<file path="config.mk">
export PLATFORM = ihp-sg13g2
export DESIGN_NAME = controle_hazard_pipeline
export DESIGN_NICKNAME = d
export VERILOG_FILES = /design/src/rtl/pipeline_pkg.sv /design/src/rtl/detector_loaduse.sv /design/src/rtl/controle_hazard_pipeline.sv
export SDC_FILE = /design/constraint.sdc
export NUM_CORES = 1
export LEC_CHECK = 0
export ABC_CLOCK_PERIOD_IN_PS = 1600
export BUFFER_PORTS_ARGS = -buffer_cell sg13g2_buf_4
export CORE_AREA = 20 20 103 114
export CTS_BUF_LIST = sg13g2_buf_8
export CTS_CLUSTER_SIZE = 7
export DETAILED_ROUTE_END_ITERATION = 7
export DIE_AREA = 0 0 123 134
export GPL_TIMING_DRIVEN = 0
export PLACE_DENSITY = 0.76
export SLEW_MARGIN = 20
export SYNTH_ARGS = -nofsm -noshare
export SYNTH_HDL_FRONTEND = slang
export SYNTH_SLANG_ARGS = --single-unit
</file>
<file path="constraint.sdc">
create_clock -name clock -period 1.6 [get_ports clock]
set_clock_uncertainty 0.15 [all_clocks]
set_input_delay 0.24 -clock clock [delete_from_list [all_inputs] [get_ports clock]]
set_output_delay 0.24 -clock clock [all_outputs]
set_load 0.02 [all_outputs]
</file>
<file path="src/rtl/pipeline_pkg.sv">
// Shared definitions for the 5-stage MIPS pipeline:
// hazard FSM states, register zero and opcode decoding.
package pipeline_pkg;

    typedef enum logic [1:0] {
        RUN      = 2'd0,
        MEM_WAIT = 2'd1,
        FLUSH    = 2'd2
    } hz_state_t;

    localparam logic [4:0] REG_ZERO = 5'd0;

    localparam logic [5:0] OP_RTYPE = 6'h00;
    localparam logic [5:0] OP_J     = 6'h02;
    localparam logic [5:0] OP_BEQ   = 6'h04;
    localparam logic [5:0] OP_LW    = 6'h23;
    localparam logic [5:0] OP_SW    = 6'h2b;

    // rt is a source operand for R-type, beq and sw
    function automatic logic uses_rt(input logic [5:0] op);
        return (op == OP_RTYPE) || (op == OP_BEQ) || (op == OP_SW);
    endfunction

endpackage

</file>
<file path="src/rtl/detector_loaduse.sv">
// Load-use comparator: a load in ID/EX writes a register
// that the instruction in IF/ID is about to read.
module detector_loaduse
    import pipeline_pkg::*;
(
    input  logic       idexMemRead,
    input  logic [4:0] idexRt,
    input  logic [4:0] ifidRs,
    input  logic [4:0] ifidRt,
    input  logic       ifidUsesRt,
    output logic       loadUse
);

    logic rsHit;
    logic rtHit;

    // register zero is hardwired, so a load to it is harmless
    always_comb begin
        rsHit   = (idexRt == ifidRs);
        rtHit   = ifidUsesRt && (idexRt == ifidRt);
        loadUse = idexMemRead && (idexRt != REG_ZERO) && (rsHit || rtHit);
    end

endmodule

</file>
<file path="src/rtl/controle_hazard_pipeline.sv">
// Hazard/sequencing controller: load-use stalls, branch
// flushes, memory-wait freezes and event counters.
module controle_hazard_pipeline
    import pipeline_pkg::*;
#(
    parameter int FLUSH_CYCLES = 1,
    parameter int CNT_W        = 16
) (
    input  logic             clock,
    input  logic             reset,
    input  logic             idexMemRead,
    input  logic [4:0]       idexRt,
    input  logic [4:0]       ifidRs,
    input  logic [4:0]       ifidRt,
    input  logic             ifidUsesRt,
    input  logic             branchTaken,
    input  logic             memReq,
    input  logic             memReady,
    output logic             pcWrite,
    output logic             ifidWrite,
    output logic             ifidFlush,
    output logic             ctrl,
    output logic             ctrlDesvio,
    output logic             pipeFreeze,
    output logic [CNT_W-1:0] stallCount,
    output logic [CNT_W-1:0] flushCount
);

    localparam logic [1:0] FLUSH_INIT = 2'(FLUSH_CYCLES - 1);

    hz_state_t  state;
    hz_state_t  stateNext;
    logic [1:0] fcnt;
    logic [1:0] fcntNext;
    logic       loadUse;
    logic       memWait;
    logic       stallInc;
    logic       flushInc;

    detector_loaduse u_lu (
        .idexMemRead (idexMemRead),
        .idexRt      (idexRt),
        .ifidRs      (ifidRs),
        .ifidRt      (ifidRt),
        .ifidUsesRt  (ifidUsesRt),
        .loadUse     (loadUse)
    );

    assign memWait = memReq && !memReady;

    // next state and Mealy outputs: reset > MW > flush > branch > LU
    always_comb begin
        stateNext  = RUN;
        fcntNext   = fcnt;
        pcWrite    = 1'b1;
        ifidWrite  = 1'b1;
        ifidFlush  = 1'b0;
        ctrl       = 1'b0;
        ctrlDesvio = 1'b0;
        pipeFreeze = 1'b0;
        stallInc   = 1'b0;
        flushInc   = 1'b0;
        if (!reset) begin
            pcWrite    = 1'b0;
            ifidWrite  = 1'b0;
            ifidFlush  = 1'b1;
            ctrl       = 1'b1;
            ctrlDesvio = 1'b1;
            fcntNext   = 2'd0;
        end else if (memWait) begin
            pcWrite    = 1'b0;
            ifidWrite  = 1'b0;
            pipeFreeze = 1'b1;
            stallInc   = 1'b1;
            stateNext  = MEM_WAIT;
            fcntNext   = 2'd0;
        end else if (state == FLUSH) begin
            ifidFlush  = 1'b1;
            ctrlDesvio = 1'b1;
            fcntNext   = fcnt - 2'd1;
            if (fcnt > 2'd1) begin
                stateNext = FLUSH;
            end
        end else if (branchTaken) begin
            ifidFlush  = 1'b1;
            ctrlDesvio = 1'b1;
            flushInc   = 1'b1;
            if (FLUSH_CYCLES > 1) begin
                stateNext = FLUSH;
                fcntNext  = FLUSH_INIT;
            end
        end else if (loadUse) begin
            pcWrite   = 1'b0;
            ifidWrite = 1'b0;
            ctrl      = 1'b1;
            stallInc  = 1'b1;
        end
    end

    // state register, flush countdown and event counters
    always_ff @(posedge clock) begin
        if (!reset) begin
            state      <= RUN;
            fcnt       <= 2'd0;
            stallCount <= '0;
            flushCount <= '0;
        end else begin
            state <= stateNext;
            fcnt  <= fcntNext;
            if (stallInc) begin
                stallCount <= stallCount + CNT_W'(1);
            end
            if (flushInc) begin
                flushCount <= flushCount + CNT_W'(1);
            end
        end
    end

endmodule

</file>
==> results.sh, run 1 <==
export IMPL_ys_flop_type="dfrbpq_1"
export IMPL_maxCapViolations=0
export IMPL_crit_fanout=8
export IMPL_setup_violations=0
export IMPL_grt_max_degree=9
export IMPL_synth_area_leaders="dfrbpq_1 (48%), xnor2_1 (5.9%), nor2_1 (5.1%)"
export IMPL_route_detailed_drc=0
export IMPL_clk_path_buf_depth=2
export IMPL_synthDistinctLibCells=26
export IMPL_nFillCells=400
export IMPL_max_slew_margin_pct=87.6
export IMPL_synth_avg_cell_area_um2=16.1
export IMPL_yosys_top_cells_count="dfrbpq_1 (36), nor2_1 (26), and2_1 (19), nand3_1 (19), inv_1 (18)"
export IMPL_initial_core_util_pct=49.0
export IMPL_min_period_ps=1510
export IMPL_status="completed"
export IMPL_synth_mux_area_share_pct=0.988
export IMPL_p_total_mw=2.03
export IMPL_fin_ws_ps=86.2
export IMPL_cts_tree="built"
export IMPL_end_kind="flip-flop"
export IMPL_grt_ovfl_total=0
export IMPL_cts_sinks=36
export IMPL_dr_wl_metal3_um=3410
export IMPL_synth_seq_cells=36
export IMPL_synth_most_common_cell="dfrbpq_1"
export IMPL_worstSetupPathType="input pin to flip-flop"
export IMPL_hpwlAfterDp_um=5950
export IMPL_ios=60
export IMPL_cts_root_buffer="buf_8"
export IMPL_num_vias=1767
export IMPL_max_freq_ghz=0.661
export IMPL_grt_pass1_wl_um=12000
export IMPL_dieArea_um2=16500
export IMPL_core_area_um2=7490
export IMPL_die_y_um=134
export IMPL_critPathLaunchType="input pin"
export IMPL_synth_comb_area_leader="simple AND/OR/NAND/NOR gates"
export IMPL_drt_metal2_wl_um=3780
export IMPL_drt_total_wl_um=7380
export IMPL_dp_slack_ps=-297
export IMPL_htree_levels=3
export IMPL_drt_iter0_drc=74
export IMPL_firstDrtPassIters=4
export IMPL_final_antenna_net_count=0
export IMPL_path_clk_slew_ps=30
export IMPL_ys_seq_area_share_pct=48.0
export IMPL_synth_simple_area_share_pct=25.9
export IMPL_synth_warnings=1
export IMPL_cp_data_required_time_ps=1500
export IMPL_vias_per_cell=5.18
export IMPL_cts_setup_buffers=0
export IMPL_antenna_found_initial=0
export IMPL_area_delta_synth_final_pct=38.8
export IMPL_die_x_um=123
export IMPL_wl_metal4_um=197
export IMPL_synth_cells=228
export IMPL_drive_above_1_share_pct=23.2
export IMPL_diodes=0
export IMPL_worst_pin_slew_ps=310
export IMPL_fanout_violations=0
export IMPL_gp_congestion=0.577
export IMPL_syn_area_um2=3670
export IMPL_nets=361
export IMPL_crit_arrival_ps=1410
export IMPL_rsz0062_at_grt="no"
export IMPL_cts_buffers=9
export IMPL_io_buffer_count=59
export IMPL_synth_xor_area_share_pct=10.7
export IMPL_period_share_pct=94.6
export IMPL_final_max_slew_viol_count=0
export IMPL_leakagePower_nw=177
export IMPL_num_tap_cells=0
export IMPL_hold_viol=0
export IMPL_grt_pass1_vias=1893
export IMPL_grt_usage_pct=6.61
export IMPL_insertion_delay_ps=170
export IMPL_hp_class="input pin to flip-flop"
export IMPL_num_rows=24
export IMPL_wl_per_cell_um=21.6
export IMPL_synth_top_area_share_pct=48.0
export IMPL_synth_compound_area_share_pct=9.09
export IMPL_synth_top_cell_by_area="dfrbpq_1"
export IMPL_peakVddDrop_mv=2.72
export IMPL_cts_hold_buf=0
export IMPL_power_density_nw_per_um2=398
logic make-up after synthesis:
| kind of cell | after synthesis |
|---|---|
| flip-flops | 36 |
| AO/OA/AOI/OAI | 31 |
| multiplexers | 2 |
| buffers and inverters | 30 |
| other | 1 |
| XOR/XNOR | 27 |
| AND/OR/NAND/NOR | 101 |
layer usage:
layer / part of all wire (%) / vias to the layer above / global-route usage, %
Metal4: 2.7 / 0 / 0
Metal1: - / 980 / -
Metal2: 51 / 756 / 16.5
Metal3: 46 / 31 / 10.8
Metal5: 0 / - / 0
where the power goes:
group / switching, mW / total, mW / internal [mW]
Combinational: 0.0668 / 0.133 / 0.0661
Sequential: 0.00475 / 1.23 / 1.23
Clock: 0.243 / 0.662 / 0.420
layout by cell type (no fill, tap or decap):
cell type / n
and3_2: 1
nor2_1: 26
o21ai_1: 3
buf_1: 11
nand3_1: 19
buf_2: 4
xor2_1: 12
nand2b_1: 2
tiehi: 36
buf_4: 61
nor3_2: 1
dfrbpq_1: 36
nor3_1: 5
inv_1: 22
nor2b_1: 1
a21oi_1: 13
xnor2_1: 15
nor4_1: 3
and4_2: 1
a22oi_1: 1
nand4_1: 4
mux2_1: 2
a21o_1: 14
nand2_1: 7
buf_8: 10
and2_1: 19
and4_1: 11
nand2b_2: 1
per-stage QoR:
stage | hold WS [ps] | cell area [um^2] | cells | utilization, % | TNS [ps]
after floorplan | 114 | 3930 | 263 | - | 0
after global placement | 121 | 4780 | 322 | 63.9 | -89.5
after detailed placement | 133 | 4830 | 329 | 64.5 | -2470
after CTS | 114 | 5090 | 341 | 68.0 | 0
after global routing | 116 | 5100 | 341 | 68.0 | 0
final | 121 | 5100 | 341 | 68.0 | 0
sequential cells by signal, summed over array words and instances, names as in the netlist:
signal      count
flushCount     16
stallCount     16
fcnt            2
state           2
worst max-delay path: stages:
cell	delay, ps
buf_4	60
xor2_1	100
nor4_1	190
a22oi_1	120
o21ai_1	170
buf_2	140
buf_2	130
nand3_1	110
mux2_1	150
repair_timing:
action,4_1_cts,5_1_grt
setup endpoints to repair,2,13
pin swaps,0,1
endpoints found under the hold margin,0,0
resized for setup,7,3
layout make-up:
| class | count | area [um^2] | share of cell area [%] |
|---|---|---|---|
| Multi-Input combinational cell | 161 | 1710 | 33.6 |
| Inverter | 18 | 98.0 | 1.92 |
| Timing Repair Buffer | 66 | 943 | 18.5 |
| Tie cell | 36 | 261 | 5.13 |
| Sequential cell | 36 | 1760 | 34.6 |
| Clock inverter | 4 | 21.8 | 0.427 |
| Buffer | 11 | 81.6 | 1.60 |
| Clock buffer | 9 | 212 | 4.17 |
path summary, 6_finish.rpt:
| path | startpoint | to | slack (ps) | depth (start not counted) |
|---|---|---|---|---|
| setup / recovery | idexRt[2] | stallCount[4]$_SDFFE_PN0P_ | 90 | 9 |
| hold / removal | memReq | state[0]$_SDFF_PN0_ | 120 | 3 |
| setup reg to reg | state[0]$_SDFF_PN0_ | flushCount[15]$_SDFFE_PN0P_ | 110 | 6 |
| hold reg to reg | fcnt[1]$_SDFFE_PP0P_ | state[1]$_SDFF_PP0_ | 140 | 2 |
Power figures use the tool's default switching activity.
==> inputs of run 2 (changes only) <==
- ABC_AREA: default -> 1
- CORE_AREA: 20 20 103 114 -> 20 20 102 113
- DIE_AREA: 0 0 123 134 -> 0 0 122 133
==> results.sh, run 2 <==
export IMPL_final_antenna_net_count=0
export IMPL_drive_above_1_share_pct=30.1
export IMPL_die_x_um=122
export IMPL_drt_total_wl_um=7560
export IMPL_area_delta_synth_final_pct=46.7
export IMPL_grt_max_degree=9
export IMPL_cts_root_buffer="buf_8"
export IMPL_max_freq_ghz=0.636
export IMPL_core_area_um2=7090
export IMPL_gp_congestion=0.491
export IMPL_syn_area_um2=3570
export IMPL_crit_chain="buf_8 > buf_2 > nand2_2 > nor3_2 > buf_1 > nand3_1 > nor2_2 > nand3_1 > nor3_2 > nand2b_2 > nor2b_2 > buf_1 > nor3_2"
export IMPL_top_regs="flushCount (16), stallCount (16)"
export IMPL_cts_buffers=9
export IMPL_diodes=0
export IMPL_leakagePower_nw=150
export IMPL_path_clk_slew_ps=30
export IMPL_num_tap_cells=0
export IMPL_tns_ps=0
export IMPL_fanout_violations=0
export IMPL_cts_tree="built"
export IMPL_htree_levels=3
export IMPL_grt_pass1_wl_um=11200
export IMPL_synth_area_leaders="dfrbpq_1 (49%), nor2_1 (8.1%), nor3_1 (7.1%)"
export IMPL_synth_most_common_cell="nor2_1"
export IMPL_critPathTopFamily="simple AND/OR/NAND/NOR gates"
export IMPL_firstDrtPassIters=4
export IMPL_cp_data_required_time_ps=1490
export IMPL_io_buffer_count=58
export IMPL_cpPeakStageDelay_ps=160
export IMPL_ys_seq_area_share_pct=49.4
export IMPL_ios=60
export IMPL_critPathCapture="flushCount[14]$_SDFFE_PN0P_"
export IMPL_cp_buffers_inverters=4
export IMPL_period_share_pct=98.3
export IMPL_synth_top_area_share_pct=49.4
export IMPL_final_common_cell="buf_4"
export IMPL_rrSetupSlack_ps=30
export IMPL_final_core_util_pct=73.9
export IMPL_grt_pass1_vias=1808
export IMPL_hp_class="input pin to flip-flop"
export IMPL_setup_violations=0
export IMPL_worstReg2RegStart="state[1]$_SDFF_PP0_"
export IMPL_status="completed"
export IMPL_synth_avg_cell_area_um2=14.6
export IMPL_rsz0062_at_grt="yes"
export IMPL_r2r_end="flushCount[14]$_SDFFE_PN0P_"
export IMPL_num_vias=1832
export IMPL_ys_flop_type="dfrbpq_1"
export IMPL_dp_cells=343
export IMPL_synthDistinctLibCells=26
export IMPL_crit_fanout=8
export IMPL_max_slew_margin_pct=90.4
export IMPL_nFillCells=343
export IMPL_end_kind="flip-flop"
export IMPL_critPathLaunchType="input pin"
export IMPL_vias_per_cell=4.75
export IMPL_maxCapViolations=0
export IMPL_clk_path_buf_depth=2
export IMPL_synth_cells=245
export IMPL_drt_iter0_drc=127
export IMPL_crit_path_frequent_cell="nor3_2"
export IMPL_yosys_top_cells_count="nor2_1 (40), dfrbpq_1 (36), inv_1 (33), nand2_1 (33), nor3_1 (28)"
export IMPL_hpwlAfterDp_um=5810
export IMPL_cts_sinks=36
export IMPL_wl_per_cell_um=19.6
export IMPL_critPathLaunch="reset"
export IMPL_grt_ovfl_total=0
export IMPL_initial_core_util_pct=50.3
export IMPL_power_density_nw_per_um2=390
export IMPL_synth_seq_cells=36
export IMPL_insertion_delay_ps=170
export IMPL_placed_area_um2=4700
export IMPL_route_detailed_drc=0
export IMPL_fin_area_um2=5240
export IMPL_dieArea_um2=16200
export IMPL_nets=406
export IMPL_cpMaxStageDelayCell="nor3_2"
export IMPL_min_period_ps=1570
export IMPL_hold_viol=0
export IMPL_die_y_um=133
export IMPL_peakVddDrop_mv=6.83
export IMPL_mostFrequentLayoutCells="buf_4 (58), buf_1 (38), tiehi (36)"
export IMPL_crit_arrival_ps=1460
export IMPL_r2r_cells=12
export IMPL_final_max_slew_viol_count=0
export IMPL_synth_top_cell_by_area="dfrbpq_1"
export IMPL_fin_cells=386
export IMPL_synth_warnings=1
export IMPL_worstSetupPathType="input pin to flip-flop"
export IMPL_antenna_found_initial=0
export IMPL_worst_path_stages=13
export IMPL_worst_pin_slew_ps=241
export IMPL_num_rows=23
export IMPL_grt_usage_pct=6.35
## run 2: how the worst min path moves through the flow
stage / cells past startpoint / from / slack [ps] / endpoint
floorplan: 2 / fcnt[1]$_SDFFE_PP0P_ / 120 / state[1]$_SDFF_PP0_
global placement: 2 / fcnt[1]$_SDFFE_PP0P_ / 130 / state[1]$_SDFF_PP0_
detailed placement: 2 / fcnt[1]$_SDFFE_PP0P_ / 140 / state[1]$_SDFF_PP0_
CTS: 3 / reset / 70 / stallCount[15]$_SDFFE_PN0P_
global route: 3 / reset / 70 / stallCount[15]$_SDFFE_PN0P_
finish: 3 / reset / 80 / stallCount[15]$_SDFFE_PN0P_
## run 2: through the flow
stage	worst slack, ps	power (mW)	hold WS [ps]
finish	27.9	2.04	77.4
global route	-71.6	2.11	69.4
CTS	5.50	2.05	70.0
detailed placement	-262	1.37	135
global placement	-131	1.36	125
floorplan	114	1.30	118
## run 2: kinds of logic after synthesis
| family | after synthesis | share of synthesized area, % |
|---|---|---|
| AO/OA/AOI/OAI | 9 | 2.29 |
| buffers and inverters | 43 | 7.98 |
| AND/OR/NAND/NOR | 146 | 36.1 |
| other | 1 | 0.203 |
| XOR/XNOR | 10 | 4.07 |
| flip-flops | 36 | 49.4 |
## run 2: layer usage
metal   track usage, %  routed length, um
Metal2            16.2               4100
Metal3            9.85               3190
Metal4          0.0287                261
Metal5               0                  0
## run 2: power breakdown
part	switching (mW)	internal (mW)
clock network	0.253	0.420
registers	0.00383	1.23
logic	0.0702	0.0676
## run 2: repair_timing
item,CTS,global route
hold buffers,0,0
pin swaps,12,20
setup buffers,13,18
resized for setup,14,16
cloned,0,0
endpoints found under the hold margin,0,0
setup endpoints to repair,11,11
## run 2: tightest hold or removal path, cell delays in order
cell	delay (ps)
buf_8	60
nand2_1	40
nor2b_1	30
## run 2: cell type report
cell class                 count  area [um^2]  area share (%)
tie                           36          261            4.99
sequential                    36         1770            33.9
multi-input combinational    165         1580            30.2
buffer                         6         59.9            1.14
timing repair buffer          94         1120            21.4
clock buffer                   9          212            4.05
clock inverter                 4         21.8           0.416
inverter                      36          205            3.91
==> inputs of run 3 (changes only) <==
- CORE_AREA: 20 20 102 113 -> 20 20 127 141
- DIE_AREA: 0 0 122 133 -> 0 0 147 161
- PLACE_DENSITY: 0.76 -> default
==> results.sh, run 3 (synthesis gave the netlist of run 2 again) <==
export IMPL_min_period_ps=1550
export IMPL_setup_violations=0
export IMPL_worst_pin_slew_ps=243
export IMPL_dieArea_um2=23700
export IMPL_worstSetupPathType="input pin to flip-flop"
export IMPL_min_to="stallCount[15]$_SDFFE_PN0P_"
export IMPL_hpwlAfterDp_um=6040
export IMPL_min_from="reset"
export IMPL_wl_per_cell_um=19.9
export IMPL_grt_usage_pct=4.52
export IMPL_end_kind="flip-flop"
export IMPL_whs_ps=69.0
export IMPL_rrSetupSlack_ps=50
export IMPL_antenna_found_initial=0
export IMPL_ios=60
export IMPL_wl_metal4_um=81
export IMPL_firstDrtPassIters=4
export IMPL_hold_depth=3
export IMPL_io_buffer_count=58
export IMPL_nFillCells=806
export IMPL_rsz0062_at_grt="yes"
export IMPL_path_clk_slew_ps=30
export IMPL_num_vias=1792
export IMPL_drt_total_wl_um=7760
export IMPL_final_common_cell="buf_4"
export IMPL_max_slew_margin_pct=90.3
export IMPL_diodes=0
export IMPL_cts_sinks=36
export IMPL_grt_ovfl_total=0
export IMPL_clk_path_buf_depth=2
export IMPL_htree_levels=3
export IMPL_insertion_delay_ps=170
export IMPL_crit_arrival_ps=1450
export IMPL_initial_core_util_pct=28.6
export IMPL_dr_wl_metal3_um=3280
export IMPL_die_x_um=147
export IMPL_drt_metal2_wl_um=4400
export IMPL_leakagePower_nw=477
export IMPL_mostFrequentLayoutCells="buf_4 (58), nor2_1 (37), buf_1 (37)"
export IMPL_max_freq_ghz=0.643
export IMPL_tns_ps=0
export IMPL_top_regs="flushCount (16), stallCount (16)"
export IMPL_r2r_cells=11
export IMPL_num_rows=31
export IMPL_cp_data_required_time_ps=1490
export IMPL_core_area_um2=12500
export IMPL_num_tap_cells=0
export IMPL_vias_per_cell=4.61
export IMPL_cts_hold_buf=0
export IMPL_fanout_violations=0
export IMPL_peakVddDrop_mv=6.28
export IMPL_placed_area_um2=4700
export IMPL_final_core_util_pct=42.3
export IMPL_hold_viol=0
export IMPL_fin_area_um2=5290
export IMPL_route_detailed_drc=0
export IMPL_cpPeakStageDelay_ps=160
export IMPL_cts_tree="built"
export IMPL_grt_max_degree=9
export IMPL_crit_path_frequent_cell="nor3_2"
export IMPL_final_max_slew_viol_count=0
export IMPL_area_delta_synth_final_pct=48.0
export IMPL_critPathLaunchType="input pin"
export IMPL_maxCapViolations=0
export IMPL_gp_congestion=0.520
export IMPL_power_density_nw_per_um2=389
export IMPL_hp_class="input pin to flip-flop"
export IMPL_crit_fanout=8
export IMPL_worstReg2RegStart="state[1]$_SDFF_PP0_"
export IMPL_cts_buffers=9
export IMPL_cts_root_buffer="buf_8"
export IMPL_nets=409
export IMPL_r2r_end="flushCount[14]$_SDFFE_PN0P_"
export IMPL_period_share_pct=97.2
export IMPL_crit_chain="buf_8 > buf_2 > nand2_2 > nor3_2 > inv_2 > nor2_2 > nand3_1 > nor3_2 > nand3_1 > nor3_2 > nor2_1 > nor3_2"
export IMPL_drt_iter0_drc=46
export IMPL_status="completed"
export IMPL_die_y_um=161
export IMPL_cpMaxStageDelayCell="nor3_2"
export IMPL_final_antenna_net_count=0
export IMPL_grt_pass1_wl_um=11700
export IMPL_grt_pass1_vias=1853
export IMPL_drive_above_1_share_pct=30.6
[run 3: timing repair]
item,CTS,global route
pin swaps,9,18
resized for setup,10,21
setup buffers,26,13
setup endpoints to repair,11,18
hold endpoints to repair,0,0
[run 3: worst max-delay path by stage]
stage	endpoint	depth (start not counted)	slack (ps)	start
global placement	flushCount[14]$_SDFFE_PN0P_	13	-190	memReady
detailed placement	flushCount[14]$_SDFFE_PN0P_	12	-330	reset
finish	flushCount[14]$_SDFFE_PN0P_	12	50	reset
global route	flushCount[14]$_SDFFE_PN0P_	11	-70	state[1]$_SDFF_PP0_
CTS	flushCount[15]$_SDFFE_PN0P_	12	-8	state[1]$_SDFF_PP0_
floorplan	flushCount[15]$_SDFFE_PN0P_	12	110	flushCount[1]$_SDFFE_PN0P_
[run 3: per-stage QoR]
stage	power (mW)	worst slack, ps	cells
6_report	2.06	45.0	389
5_1_grt	2.12	-71.2	389
4_1_cts	2.07	-7.85	382
3_5_place_dp	1.37	-333	343
3_3_place_gp	1.37	-189	338
2_1_floorplan	1.30	114	280
[run 3: critical path: cells and delay by family]
kind	cells	cell delay [ps]
buffers and inverters	3	240
and+or+nand+nor	9	980
[run 3: layer usage]
| metal | global-route usage [%] | part of all wire (%) | vias up |
|---|---|---|---|
| Metal1 | - | - | 1048 |
| Metal2 | 11.5 | 57 | 726 |
| Metal3 | 7.07 | 42 | 18 |
| Metal4 | 0 | 1.0 | 0 |
| Metal5 | 0 | 0 | - |
[run 3: final cells by class]
class / count / area, um^2 / share of cell area [%]
plain buffers: 6 / 76.2 / 1.44
clock buffers: 9 / 212 / 4.02
clock inverters: 4 / 21.8 / 0.412
inverters: 36 / 207 / 3.91
multi-input cells: 165 / 1580 / 29.9
flip-flops and latches: 36 / 1770 / 33.6
tie cells: 36 / 261 / 4.94
repair buffers: 97 / 1150 / 21.8
[run 3: report_power, final]
part	total, mW	switching (mW)	internal [mW]
clock network	0.684	0.263	0.420
registers	1.23	0.00370	1.23
logic	0.141	0.0700	0.0712
